===== src/rtl/serial_frame_transmitter_if.sv =====
// rtl/serial_frame_transmitter_if.sv - load/ready word handshake plus serial line outputs
// The master side offers a word; the slave side owns the line, ready and done.
interface serial_frame_transmitter_if #(
  parameter int WIDTH = 8
);
  logic [WIDTH-1:0] data;
  logic             load;
  logic             ready;
  logic             serial_out;
  logic             done;

  modport master (
    output data,
    output load,
    input  ready,
    input  serial_out,
    input  done
  );

  modport slave (
    input  data,
    input  load,
    output ready,
    output serial_out,
    output done
  );
endinterface


===== src/rtl/serial_frame_transmitter.sv =====
// rtl/serial_frame_transmitter.sv - start/data(LSB first)/optional even parity/stop serialiser
// Every bit is held for DIV clocks; all outputs are registered.
module serial_frame_transmitter #(
  parameter int WIDTH  = 8,
  parameter int DIV    = 4,
  parameter int PARITY = 0
) (
  input  logic                   clk,
  input  logic                   rst_n,
  serial_frame_transmitter_if.slave bus
);
  localparam int CW = (DIV > 1) ? $clog2(DIV) : 1;
  localparam int BW = (WIDTH > 1) ? $clog2(WIDTH) : 1;
  localparam logic [CW-1:0] DIV_LAST = CW'(DIV - 1);
  localparam logic [BW-1:0] BIT_LAST = BW'(WIDTH - 1);

  typedef enum logic [2:0] {
    S_IDLE,
    S_START,
    S_DATA,
    S_PARITY,
    S_STOP
  } state_t;

  state_t           state;
  logic [WIDTH-1:0] shreg;
  logic [WIDTH-1:0] shifted;
  logic [BW-1:0]    bit_cnt;
  logic [CW-1:0]    div_cnt;
  logic             parity_bit;
  logic             serial_q;
  logic             ready_q;
  logic             done_q;
  logic             bit_end;

  assign bit_end        = (div_cnt == DIV_LAST);
  assign shifted        = shreg >> 1;
  assign bus.serial_out = serial_q;
  assign bus.ready      = ready_q;
  assign bus.done       = done_q;

  always_ff @(posedge clk or negedge rst_n) begin
    if (!rst_n) begin
      state      <= S_IDLE;
      shreg      <= '0;
      bit_cnt    <= '0;
      div_cnt    <= '0;
      parity_bit <= 1'b0;
      serial_q   <= 1'b1;
      ready_q    <= 1'b1;
      done_q     <= 1'b0;
    end else begin
      done_q <= 1'b0;
      if (state != S_IDLE) begin
        div_cnt <= bit_end ? '0 : div_cnt + 1'b1;
      end
      case (state)
        S_IDLE: begin
          div_cnt <= '0;
          if (bus.load) begin
            shreg      <= bus.data;
            parity_bit <= ^bus.data;
            state      <= S_START;
            serial_q   <= 1'b0;
            ready_q    <= 1'b0;
          end
        end
        S_START: begin
          if (bit_end) begin
            state    <= S_DATA;
            bit_cnt  <= '0;
            serial_q <= shreg[0];
          end
        end
        S_DATA: begin
          if (bit_end) begin
            shreg <= shifted;
            if (bit_cnt == BIT_LAST) begin
              // Parity slot is skipped entirely when the parameter disables it.
              if (PARITY != 0) begin
                state    <= S_PARITY;
                serial_q <= parity_bit;
              end else begin
                state    <= S_STOP;
                serial_q <= 1'b1;
              end
            end else begin
              bit_cnt  <= bit_cnt + 1'b1;
              serial_q <= shifted[0];
            end
          end
        end
        S_PARITY: begin
          if (bit_end) begin
            state    <= S_STOP;
            serial_q <= 1'b1;
          end
        end
        S_STOP: begin
          if (bit_end) begin
            state    <= S_IDLE;
            serial_q <= 1'b1;
            ready_q  <= 1'b1;
            done_q   <= 1'b1;
          end
        end
        default: begin
          state    <= S_IDLE;
          serial_q <= 1'b1;
          ready_q  <= 1'b1;
        end
      endcase
    end
  end
endmodule


===== src/flat_wrapper.sv =====
// flat-port wrapper written by rule: the top's interface ports become plain ports
module serial_frame_transmitter_flat 
#(
  parameter int WIDTH  = 8,
  parameter int DIV    = 4,
  parameter int PARITY = 0
)
  (clk, rst_n, bus_data, bus_load, bus_ready, bus_serial_out, bus_done);
  serial_frame_transmitter_if #(.WIDTH(WIDTH)) bus_i ();
  input  logic clk;
  input  logic rst_n;
  input wire logic [$bits(bus_i.data)-1:0] bus_data;
  input wire logic [$bits(bus_i.load)-1:0] bus_load;
  output wire logic [$bits(bus_i.ready)-1:0] bus_ready;
  output wire logic [$bits(bus_i.serial_out)-1:0] bus_serial_out;
  output wire logic [$bits(bus_i.done)-1:0] bus_done;
  assign bus_i.data = bus_data;
  assign bus_i.load = bus_load;
  assign bus_ready = bus_i.ready;
  assign bus_serial_out = bus_i.serial_out;
  assign bus_done = bus_i.done;
  serial_frame_transmitter #(.WIDTH(WIDTH), .DIV(DIV), .PARITY(PARITY)) u_core (.clk(clk), .rst_n(rst_n), .bus(bus_i));
endmodule

===== config.mk =====
export PLATFORM = asap7
export DESIGN_NAME = serial_frame_transmitter_flat
export DESIGN_NICKNAME = d
export VERILOG_FILES = /design/src/rtl/serial_frame_transmitter_if.sv /design/src/rtl/serial_frame_transmitter.sv /design/src/flat_wrapper.sv
export SDC_FILE = /design/constraint.sdc
export NUM_CORES = 1
export LEC_CHECK = 0
export ABC_AREA = 0
export BUFFER_PORTS_ARGS = -buffer_cell BUFx2_ASAP7_75t_R
export CAP_MARGIN = 20
export CORE_ASPECT_RATIO = 0.5
export CORE_MARGIN = 1.2
export CORE_UTILIZATION = 40
export CORNER = WC
export DETAILED_ROUTE_END_ITERATION = 6
export GPL_ROUTABILITY_DRIVEN = 1
export PLACE_DENSITY_LB_ADDON = 0.05
export SLEW_MARGIN = 20
export SYNTH_ARGS = -nofsm -noshare
export SYNTH_HDL_FRONTEND = slang
export SYNTH_SLANG_ARGS = --single-unit

===== constraint.sdc =====
# times in ps, capacitances in fF
create_clock -name clk -period 790 [get_ports clk]
set_input_delay 158 -clock clk [delete_from_list [all_inputs] [get_ports clk]]
set_output_delay 158 -clock clk [all_outputs]
set_load 1 [all_outputs]

# ---- After elaboration in Yosys (flattened, before gate mapping)
# Index checks and enable logic that the tools add are counted.
dict set report word_totals {
  regBits 19
  latchBits 0
  ramBits 0
  rom_bits 0
  word_cells 61
  mem_count 0
}
dict set report op_classes {
  n_addsub 2
  n_mul 0
  n_div 0
  magnitude_cmp 0
  eq_ne 14
  shifts 0
  mux 25
  bitwise_logic 1
  reduce_logical 12
}
# operator count
set ops {}
lappend ops {{$mux 3} 8}
lappend ops {{$mux 8} 2}
lappend ops {{$pmux 8 s2} 1}
lappend ops {{$pmux 3 s5} 1}
lappend ops {{$ne 2x1->1 const B} 6}
lappend ops {{$reduce_and 4->1} 2}
lappend ops {{$mux 1} 7}
lappend ops {{$eq 3x2->1 const B} 2}
lappend ops {{$eq 3x3->1 const B} 2}
lappend ops {{$mux 2} 3}
lappend ops {{$pmux 3 s2} 1}
lappend ops {{$reduce_and 3->1} 2}
lappend ops {{$reduce_and 6->1} 1}
lappend ops {{$reduce_bool 2->1} 3}
lappend ops {{$ne 2x2->1 const B} 2}
lappend ops {{$pmux 1 s4} 1}
lappend ops {{$add 3x1->3 const B} 1}
lappend ops {{$eq 3x1->1 const B} 1}
lappend ops {{$logic_not 3->1} 1}
lappend ops {{$pmux 1 s3} 1}
lappend ops {{$reduce_bool 3->1} 1}
lappend ops {{$reduce_or 3->1} 1}
lappend ops {{$add 2x1->2 const B} 1}
lappend ops {{$eq 2x2->1 const B} 1}
lappend ops {{other kinds (2)} 2}

# ---- Longest topological paths before layout
# Gate-level depths: netlist of run 1.
dict set report logic_depth {
  ltp_word 4
  mapped_depth 6
  depth_no_buf 4
}

# ---- Least setup slack after synthesis of run 1
# Ideal clock, no wire load.
dict set report synth_path {
  path_type {register to register}
  startpoint {register u_core.state[1]}
  endpoint {register u_core.shreg[1]}
  setup_time_ps 37.4
  t_arrival_ps 323.8
  required_time_ps 752.6
  path_slack_ps 428.8
  stages_incl_launch_ff 6
  synth_period_minus_slack_ps 361.2
  cell_sequence {DFFASRHQNx1 BUFx3 BUFx3 OR3x1 OA211x2 AOI21x1}
}
dict set report synth_between {
  elab_chain_cells 3
  elab_cells_between_ends 7
  classes_between {3 x eq/ne; 1 x mux; 3 x reduce/logical}
}
# item line_no
set synth_lines {}
lappend synth_lines {{start: declaration} serial_frame_transmitter.sv:25} ;# state_t state;
lappend synth_lines {{start signal: assignment} serial_frame_transmitter.sv:44} ;# state <= S_IDLE;
lappend synth_lines {{start signal: assignment} serial_frame_transmitter.sv:63} ;# state <= S_START;
lappend synth_lines {{start signal: assignment} serial_frame_transmitter.sv:70} ;# state <= S_DATA;
lappend synth_lines {{$eq 3x2->1 or $logic_not 3->1 (tied branches)} serial_frame_transmitter.sv:57} ;# case (state)
lappend synth_lines {{$ne 2x1->1 (no source line) (tied with other cells)} -}
lappend synth_lines {{$reduce_and 3->1 (no source line)} -}
lappend synth_lines {{end signal: assignment} serial_frame_transmitter.sv:61} ;# shreg <= bus.data;
lappend synth_lines {{end signal: assignment} serial_frame_transmitter.sv:77} ;# shreg <= shifted;
lappend synth_lines {{end: declaration} serial_frame_transmitter.sv:26} ;# logic [WIDTH-1:0] shreg;
# Several ways; a longest one is shown, not always the timed one.
# A chain may end at the register's enable or synchronous reset.

# ---- Final worst setup path of run 1
dict set report layout_path {
  startpoint {register u_core.state[2]}
  endpoint {register u_core.shreg[6]}
}
# The elaborated chain is that of the path after synthesis.

==> flow_metrics.tcl, run 1 <==
set metrics [dict create \
    status "finished clean" \
    nFillCells 219 \
    placed_cells 171 \
    first_global_vias 1072 \
    drcViolationCount 0 \
    hold_buffers 0 \
    fin_ws_ps 364 \
    hpwlAfterDp_um 215 \
    synth.most_common_cell "DFFASRHQNx1" \
    tightest_slew_ps 153 \
    diodes 0 \
    die-area_um2 80.7 \
    report.final.slew_viol_count 0 \
    drt-initial-drc-count 18 \
    wirelength_um 292 \
    cp.arrival_ps 463 \
    crit_slowest_cell "DFFASRHQNx1" \
    ant_nets 0 \
    end_kind "register" \
    post-cts-setup-buffer-count 0 \
    numCtsBuffers 3 \
    grt_max_degree 20 \
    maxCapViolations 0 \
    clock_path_buffers 2 \
    ys_ff_latch 19 \
    cts_resized 0 \
    viasPerCell 6.51 \
    ys_warn_count 1 \
    hold_ws_ps 81.5 \
    setup_viol 0 \
    p_int_mw 0.0660 \
    core_area_um2 39.2 \
    synthFlopType "DFFASRHQNx1" \
    crit_path_start_kind "register" \
    p_leak_nw 160 \
    area_growth_pct 11.4 \
    seqCellArea_um2 7.20 \
    p_switching_mw 0.0474 \
    grt_pass1_wl_um 491 \
    rsz0062_at_grt "no" \
    critPathMaxStageDelay_ps 159 \
    num_vias 1140 \
    ys_seq_area_frac 0.429 \
    synth_cells 117 \
    critPathKind "reg -> reg" \
    clockPowerShare 0.096 \
    slew_headroom 0.521 \
    hold_path_class "reg -> reg" \
    ios 14 \
    async_flop_share 1.00 \
    die_w_um 11.6 \
    ir_drop_mv 1.31 \
    sw_frac_of_total 0.417 \
    finalPower_mw 0.114 \
    drive_above_1_share 0.245 \
    max_freq_mhz 2350 \
    die_y_um 6.98 \
    row_count 16 \
    wl_per_cell_um 1.67 \
    initial_core_util 0.428 \
    firstDrtPassIters 2 \
    synth.top_cells.by_count "DFFASRHQNx1, INVx1, OR3x1" \
    tns_ps 0 \
    power-per-cell-area_nw_per_um2 6080 \
    io_buffers 13 \
    clock-root-buffer "BUFx2" \
    multi_input_area_um2 7.71 \
    grt_usage 0.0471 \
    htree_levels 1 \
    crit_chain "NAND2x2, NOR2x1, OA211x2, AOI21x1" \
    dp_slack_ps 373 \
    layout.nets 155 \
    hold_violations 0 \
    cts_tree "done" \
    clkSlewWorstSetupHoldPaths_ps 52 \
    synthTopCellsByArea "DFFASRHQNx1, AOI21x1, OR3x1" \
    comb_power_share 0.468 \
    seqPwrFrac 0.436 \
    netlist.area_leader.share 0.429 \
    synth_top_cell_by_area "DFFASRHQNx1" \
    postSynthAreaPerCell_um2 0.143 \
    synth.distinct_cells 29 \
    instances_no_fill 175 \
    worst_ep_required_time_ps 828 \
    fin_crit_ps 426 \
    min_period_over_period 0.539 \
    cts_num_sinks 19 \
    place_congestion 0.536 \
    path_max_fanout 13 \
    clock_latency_ps 68 \
    overflow 0 \
    finClkSkew_ps 6.17 \
    synth_area_um2 16.8 \
]
cells by family after synthesis:
logic type	synth area share
XOR/XNOR	0.00956
other	0.00261
buffers and inverters	0.109
AND/OR/NAND/NOR	0.209
AO/OA/AOI/OAI	0.242
flip-flops	0.429
layout make-up:
cell class	instances	area share
inverter	16	0.0374
sequential	19	0.385
multi-input combinational	71	0.413
timing repair buffer	14	0.0546
tap	32	0.0499
clock buffer	4	0.0156
tie	19	0.0445
cells in the final DEF (no fill, tap or decap), types with 4 or more instances in the layout:
cell type and instances:
AO21x1 5, AOI21x1 11, BUFx2 18, DFFASRHQNx1 19, INVx1 16, NAND2x1 4, NOR2x1 4, OA211x2 7
OR3x1 13, TIEHIx1 19
sequential cells by signal, indices dropped and copies added (netlist names):
register,cells
u_core.bus.ready,1
u_core.state,3
u_core.shreg,8
u_core.bus.done,1
u_core.bit_cnt,3
u_core.div_cnt,2
u_core.bus.serial_out,1
per-layer routing:
metal  global-route usage  routed length (um)  vias to the layer above
M2                  0.114                 138                      643
M7                      0                   0                        -
M4                 0.0246                  22                       10
M1                      -                   -                      436
M5                 0.0115                   7                        0
M3                 0.0810                 123                       51
M6                      0                   0                        0
worst paths after layout:
check	from	end	slack [ps]	depth (start not counted)
max	u_core.state[2]$_DFFE_PN0P_	u_core.shreg[6]$_DFFE_PN0P_	364	4
max in group asynchronous	rst_n	u_core.bus.ready$_DFFE_PN1P_	620	1
min	u_core.shreg[2]$_DFFE_PN0P_	u_core.shreg[2]$_DFFE_PN0P_	81	1
max reg2reg	u_core.state[2]$_DFFE_PN0P_	u_core.shreg[6]$_DFFE_PN0P_	364	4
min reg2reg	u_core.shreg[2]$_DFFE_PN0P_	u_core.shreg[2]$_DFFE_PN0P_	81	1
min in group asynchronous	rst_n	u_core.state[0]$_DFFE_PN0P_	99	1
per-stage QoR:
step | utilization | cell area (um^2)
2_1_floorplan | - | 17.6
3_3_place_gp | 0.469 | 18.4
3_5_place_dp | 0.469 | 18.4
4_1_cts | 0.477 | 18.7
5_1_grt | 0.477 | 18.7
6_report | 0.477 | 18.7
critical path: cells and delay by family, from the launching register on:
kind,cells,cell delay (ps)
AND/OR/NAND/NOR,2,146
flip-flops,1,159
AO/OA/AOI/OAI,2,87
power groups by stage:
stage	Clock (mW)	Combinational, mW	Sequential (mW)
after floorplan	0	0.0596	0.0439
after global placement	0	0.0533	0.0506
after detailed placement	0	0.0532	0.0504
after CTS	0.0111	0.0534	0.0497
after global routing	0.0118	0.0565	0.0509
final	0.0109	0.0531	0.0496
No activity file was read; power rests on OpenSTA's default activity.
==> run 2, diff against run 1 <==
Clock period 790 ps to 404 ps, I/O delays scaled along.
==> flow_metrics.tcl, run 2 (synthesized netlist as in run 1, its figures left out) <==
set metrics [dict create \
    ios 14 \
    ant_nets 0 \
    crit_path_start_kind "register" \
    first_global_vias 1087 \
    p_int_mw 0.131 \
    p_leak_nw 164 \
    hold_path_class "in -> async" \
    finalPower_mw 0.226 \
    power-per-cell-area_nw_per_um2 11900 \
    initial_core_util 0.428 \
    firstDrtPassIters 2 \
    worst_ep_required_time_ps 453 \
    clock_latency_ps 69 \
    fin_crit_ps 379 \
    final_common_cell "BUFx2" \
    report.final.slew_viol_count 0 \
    grt_use_m4 0.0251 \
    slew_headroom 0.553 \
    drcViolationCount 0 \
    place_congestion 0.541 \
    top_regs "u_core.shreg (8), u_core.bit_cnt (3), u_core.state (3)" \
    maxCapViolations 0 \
    wl_per_cell_um 1.75 \
    max_freq_mhz 2640 \
    io_buffers 13 \
    end_kind "register" \
    drive_above_1_share 0.260 \
    drt-initial-drc-count 36 \
    hold_violations 0 \
    seqPwrFrac 0.408 \
    cts_tree "done" \
    clockPowerShare 0.094 \
    setup_viol 0 \
    cts_resized 0 \
    cp.arrival_ps 428 \
    tns_ps 0 \
    hpwlAfterDp_um 223 \
    die-area_um2 80.7 \
    crit_chain "BUFx3, AOI21x1, OR4x1, NAND2x1, AO21x1" \
    tightest_slew_ps 143 \
    clock_path_buffers 2 \
    post-cts-setup-buffer-count 0 \
    r2r_cells 5 \
    die_w_um 11.6 \
    p_switching_mw 0.0945 \
    critPathKind "reg -> reg" \
    htree_levels 1 \
    area_growth_pct 12.8 \
    numCtsBuffers 3 \
    regToRegStartpoint "u_core.state[1]$_DFFE_PN0P_" \
    grt_util_m2 0.122 \
    m3_usage 0.0872 \
    overflow 0 \
    grt_usage 0.0497 \
    diodes 0 \
    nFillCells 215 \
    largest_reg_flops 8 \
    final_util 0.483 \
    path_max_fanout 12 \
    regMostFlops "u_core.shreg" \
    viasPerCell 6.83 \
    comb_power_share 0.498 \
    grt_max_degree 20 \
    rsz0062_at_grt "no" \
    min_period_over_period 0.938 \
    dp_slack_ps 28.5 \
    num_vias 1216 \
    status "finished clean" \
    finClkSkew_ps 7.39 \
    die_y_um 6.98 \
    critPathMaxStageDelay_ps 139 \
    hold_buffers 0 \
    layout.nets 158 \
    ff2ff_setup_slack_ps 25 \
    final_cell_mix "BUFx2, DFFASRHQNx1, TIEHIx1" \
    dr_wl_m3_um 137 \
    wl_m4_um 32 \
    grt_pass1_wl_um 521 \
    sw_frac_of_total 0.418 \
    ir_drop_mv 2.71 \
    crit_slowest_cell "DFFASRHQNx1" \
    fin_ws_ps 25.2 \
    r2r_end "u_core.state[1]$_DFFE_PN0P_" \
    wirelength_um 312 \
    wl_m2_um 135 \
    clock-root-buffer "BUFx2" \
    row_count 16 \
    placed_cells 174 \
    grt.busiest_layer "M2" \
    clkSlewWorstSetupHoldPaths_ps 53 \
    cts_num_sinks 19 \
    core_area_um2 39.2 \
    instances_no_fill 178 \
]
run 2: worst max path at each step:
stage	start	endpoint
final	u_core.state[1]$_DFFE_PN0P_	u_core.state[1]$_DFFE_PN0P_
after global routing	u_core.state[1]$_DFFE_PN0P_	u_core.state[1]$_DFFE_PN0P_
after CTS	u_core.state[1]$_DFFE_PN0P_	u_core.state[1]$_DFFE_PN0P_
after detailed placement	u_core.state[1]$_DFFE_PN0P_	u_core.bus.serial_out$_DFFE_PN1P_
after global placement	u_core.state[1]$_DFFE_PN0P_	u_core.bus.serial_out$_DFFE_PN1P_
after floorplan	u_core.state[1]$_DFFE_PN0P_	u_core.shreg[1]$_DFFE_PN0P_
run 2: critical path: cells and delay by family (launching register included):
| kind | cells | cell delay [ps] |
|---|---|---|
| AOI/OAI and AO/OA | 2 | 58 |
| buffers and inverters | 1 | 64 |
| DFF | 1 | 139 |
| and+or+nand+nor | 2 | 97 |
run 2: per-layer routing:
layer	vias to the layer above	part of all wire
M7	-	0
M6	0	0
M1	442	-
M3	93	0.44
M4	8	0.10
M2	673	0.43
M5	0	0.019
run 2: power by group through the flow:
| stage | clock, mW | combinational [mW] | sequential, mW |
|---|---|---|---|
| 2_1_floorplan | 0 | 0.116 | 0.0857 |
| 3_3_place_gp | 0 | 0.113 | 0.0933 |
| 3_5_place_dp | 0 | 0.112 | 0.0939 |
| 4_1_cts | 0.0221 | 0.113 | 0.0924 |
| 5_1_grt | 0.0234 | 0.120 | 0.0942 |
| 6_report | 0.0213 | 0.113 | 0.0922 |
run 2: final cells by class:
| class | count | area (um^2) | share of cell area |
|---|---|---|---|
| Inverter | 16 | 0.700 | 0.0370 |
| Sequential cell | 19 | 7.20 | 0.381 |
| Tap cell | 32 | 0.933 | 0.0493 |
| Timing Repair Buffer | 17 | 1.25 | 0.0663 |
| Multi-Input combinational cell | 71 | 7.71 | 0.408 |
| Clock buffer | 4 | 0.292 | 0.0154 |
| Tie cell | 19 | 0.831 | 0.0439 |
run 2: through the flow:
stage / hold WS (ps) / instance area (um^2)
3_3_place_gp: 82.3 / 18.6
4_1_cts: 20.8 / 18.9
6_report: 22.5 / 18.9
3_5_place_dp: 83.2 / 18.6
5_1_grt: 22.3 / 18.9
2_1_floorplan: 38.0 / 17.6
==> run 3, diff against run 2 <==
--- a/config.mk
+++ b/config.mk
@@ -6,5 +6,5 @@
 export NUM_CORES = 1
 export LEC_CHECK = 0
-export ABC_AREA = 0
+export ABC_AREA = 1
 export BUFFER_PORTS_ARGS = -buffer_cell BUFx2_ASAP7_75t_R
 export CAP_MARGIN = 20
==> constraint.sdc (replaced) <==
# times in ps, capacitances in fF
create_clock -name clk -period 404 [get_ports clk]
set_input_delay 0 -clock clk [delete_from_list [all_inputs] [get_ports clk]]
set_output_delay 0 -clock clk [all_outputs]
set_load 1 [all_outputs]
==> flow_metrics.tcl, run 3 <==
set metrics [dict create \
    status "finished clean" \
    ys_seq_area_frac 0.418 \
    synth_cells 121 \
    numCtsBuffers 3 \
    path_max_fanout 9 \
    io_buffers 13 \
    initial_core_util 0.432 \
    synth_top_cell_by_area "DFFASRHQNx1" \
    async_flop_share 1.00 \
    hpwlAfterDp_um 227 \
    synth.most_common_cell "OAI21x1" \
    sw_frac_of_total 0.485 \
    crit_family "buffers and inverters" \
    p_switching_mw 0.133 \
    maxCapViolations 0 \
    postSynthAreaPerCell_um2 0.142 \
    synthFlopType "DFFASRHQNx1" \
    wl_per_cell_um 1.37 \
    top_regs "u_core.shreg (8), u_core.bit_cnt (3), u_core.state (3)" \
    synth.distinct_cells 23 \
    grt_pass1_wl_um 529 \
    path_common_cell "BUFx2" \
    clock-root-buffer "BUFx2" \
    drt-initial-drc-count 29 \
    crit_buf_inv 3 \
    critPathMaxStageDelay_ps 123 \
    cp.arrival_ps 429 \
    nFillCells 227 \
    tightest_slew_ps 141 \
    fin_crit_ps 385 \
    netlist.area_leader.share 0.418 \
    area_growth_pct 30.1 \
    largest_reg_flops 8 \
    num_vias 1194 \
    setup_viol 0 \
    cts_tree "done" \
    crit_slowest_cell "DFFASRHQNx1" \
    finalPower_mw 0.274 \
    grt_max_degree 20 \
    cts_num_sinks 19 \
    worst_ep_required_time_ps 448 \
    cp-startpoint "u_core.state[1]$_DFFE_PN0P_" \
    ios 14 \
    slew_headroom 0.560 \
    wirelength_um 299 \
    end_kind "register" \
    layout.nets 199 \
    core_area_um2 39.9 \
    final_common_cell "BUFx2" \
    synth_area_um2 17.2 \
    ir_drop_mv 3.07 \
    place_congestion 0.535 \
    drcViolationCount 0 \
    die_y_um 7.04 \
    first_global_vias 1164 \
    p_leak_nw 210 \
    overflow 0 \
    crit_path_start_kind "register" \
    hold_violations 0 \
    viasPerCell 5.45 \
    die_w_um 11.7 \
    p_int_mw 0.141 \
    final_util 0.561 \
    max_freq_mhz 2600 \
    r2r_cells 7 \
    clock_path_buffers 2 \
    clkSlewWorstSetupHoldPaths_ps 59 \
    report.final.slew_viol_count 0 \
    diodes 0 \
    seqPwrFrac 0.294 \
    ys_warn_count 1 \
    power-per-cell-area_nw_per_um2 12200 \
    finClkSkew_ps 6.13 \
    row_count 16 \
    die-area_um2 82.2 \
    comb_power_share 0.623 \
    clock_latency_ps 71 \
    hold_path_class "in -> async" \
    clockPowerShare 0.083 \
    grt_usage 0.0493 \
    crit_cells 7 \
    synth.top_cells.by_count "OAI21x1, DFFASRHQNx1, NAND2x1" \
    firstDrtPassIters 2 \
    synthTopCellsByArea "DFFASRHQNx1, OAI21x1, NAND2x1" \
    tns_ps 0 \
    drive_above_1_share 0.358 \
    final_cell_mix "BUFx2, OAI21x1, DFFASRHQNx1, TIEHIx1, NAND2x1" \
    htree_levels 1 \
    ant_nets 0 \
    min_period_over_period 0.954 \
    regMostFlops "u_core.shreg" \
    critPathKind "reg -> reg" \
    ys_ff_latch 19 \
    hold_ws_ps 4.16 \
    rsz0062_at_grt "no" \
    regToRegStartpoint "u_core.state[1]$_DFFE_PN0P_" \
    crit_chain "INVx4, BUFx2, NAND3x1, BUFx2, AO21x1, NAND2x2, OAI21x1" \
]
[run 3: area by class of cell]
type                    instances  area [um^2]  area share
multi-input cells              80         8.62       0.385
flip-flops and latches         19         7.20       0.322
repair buffers                 48         3.66       0.163
well taps                      32        0.933      0.0417
inverters                      17        0.846      0.0378
tie cells                      19        0.831      0.0371
clock buffers                   3        0.219     0.00977
clock inverters                 1       0.0875     0.00391
[run 3: per-stage QoR]
step	setup slack, ps	instances	area (um^2)
global route	3.08	219	22.4
floorplan	6.23	139	18.0
global placement	11.7	193	20.3
CTS	9.20	216	22.0
finish	18.7	219	22.4
detailed placement	5.90	193	20.3
[run 3: path summary, 6_finish.rpt]
| check | endpoint | slack [ps] |
|---|---|---|
| min | u_core.state[2]$_DFFE_PN0P_ | 4 |
| min reg2reg | u_core.shreg[1]$_DFFE_PN0P_ | 83 |
| max in group asynchronous | u_core.bus.serial_out$_DFFE_PN1P_ | 323 |
| min in group clk | u_core.shreg[7]$_DFFE_PN0P_ | 14 |
| max | u_core.shreg[4]$_DFFE_PN0P_ | 19 |
| max reg2reg | u_core.shreg[4]$_DFFE_PN0P_ | 19 |
[run 3: power by group through the flow]
stage          Sequential (mW)  Clock, mW  Combinational (mW)
2_1_floorplan           0.0793          0               0.144
3_3_place_gp            0.0840          0               0.161
3_5_place_dp            0.0843          0               0.161
4_1_cts                 0.0826     0.0232               0.166
5_1_grt                 0.0823     0.0248               0.182
6_report                0.0807     0.0228               0.171
[run 3: per-layer routing]
metal  routed length [um]  vias to the layer above  part of all wire  track usage
M1                      -                      497                 -            -
M2                    138                      652              0.46        0.118
M3                    133                       40              0.44       0.0907
M4                     24                        5             0.080       0.0242
M5                      3                        0             0.010      0.00677
M6                      0                        0                 0            0
M7                      0                        -                 0            0
[run 3: kinds of logic after synthesis]
group / after synthesis / synth area share
and+or+nand+nor: 47 / 0.282
AOI/OAI and AO/OA: 33 / 0.212
other: 1 / 0.00254
buffers and inverters: 21 / 0.0855
DFF: 19 / 0.418
[run 3: timing repair]
item                       4_1_cts  5_1_grt
resized for setup                0        3
setup buffers                    1        1
cloned                           0        0
hold buffers                    18        2
hold endpoints to repair        27        2
pin swaps                        0        2
setup endpoints to repair        1        7
[run 3: worst min-delay path, delay by kind of cell]
| kind | cells | cell delay (ps) |
|---|---|---|
| buffers and inverters | 4 | 134 |
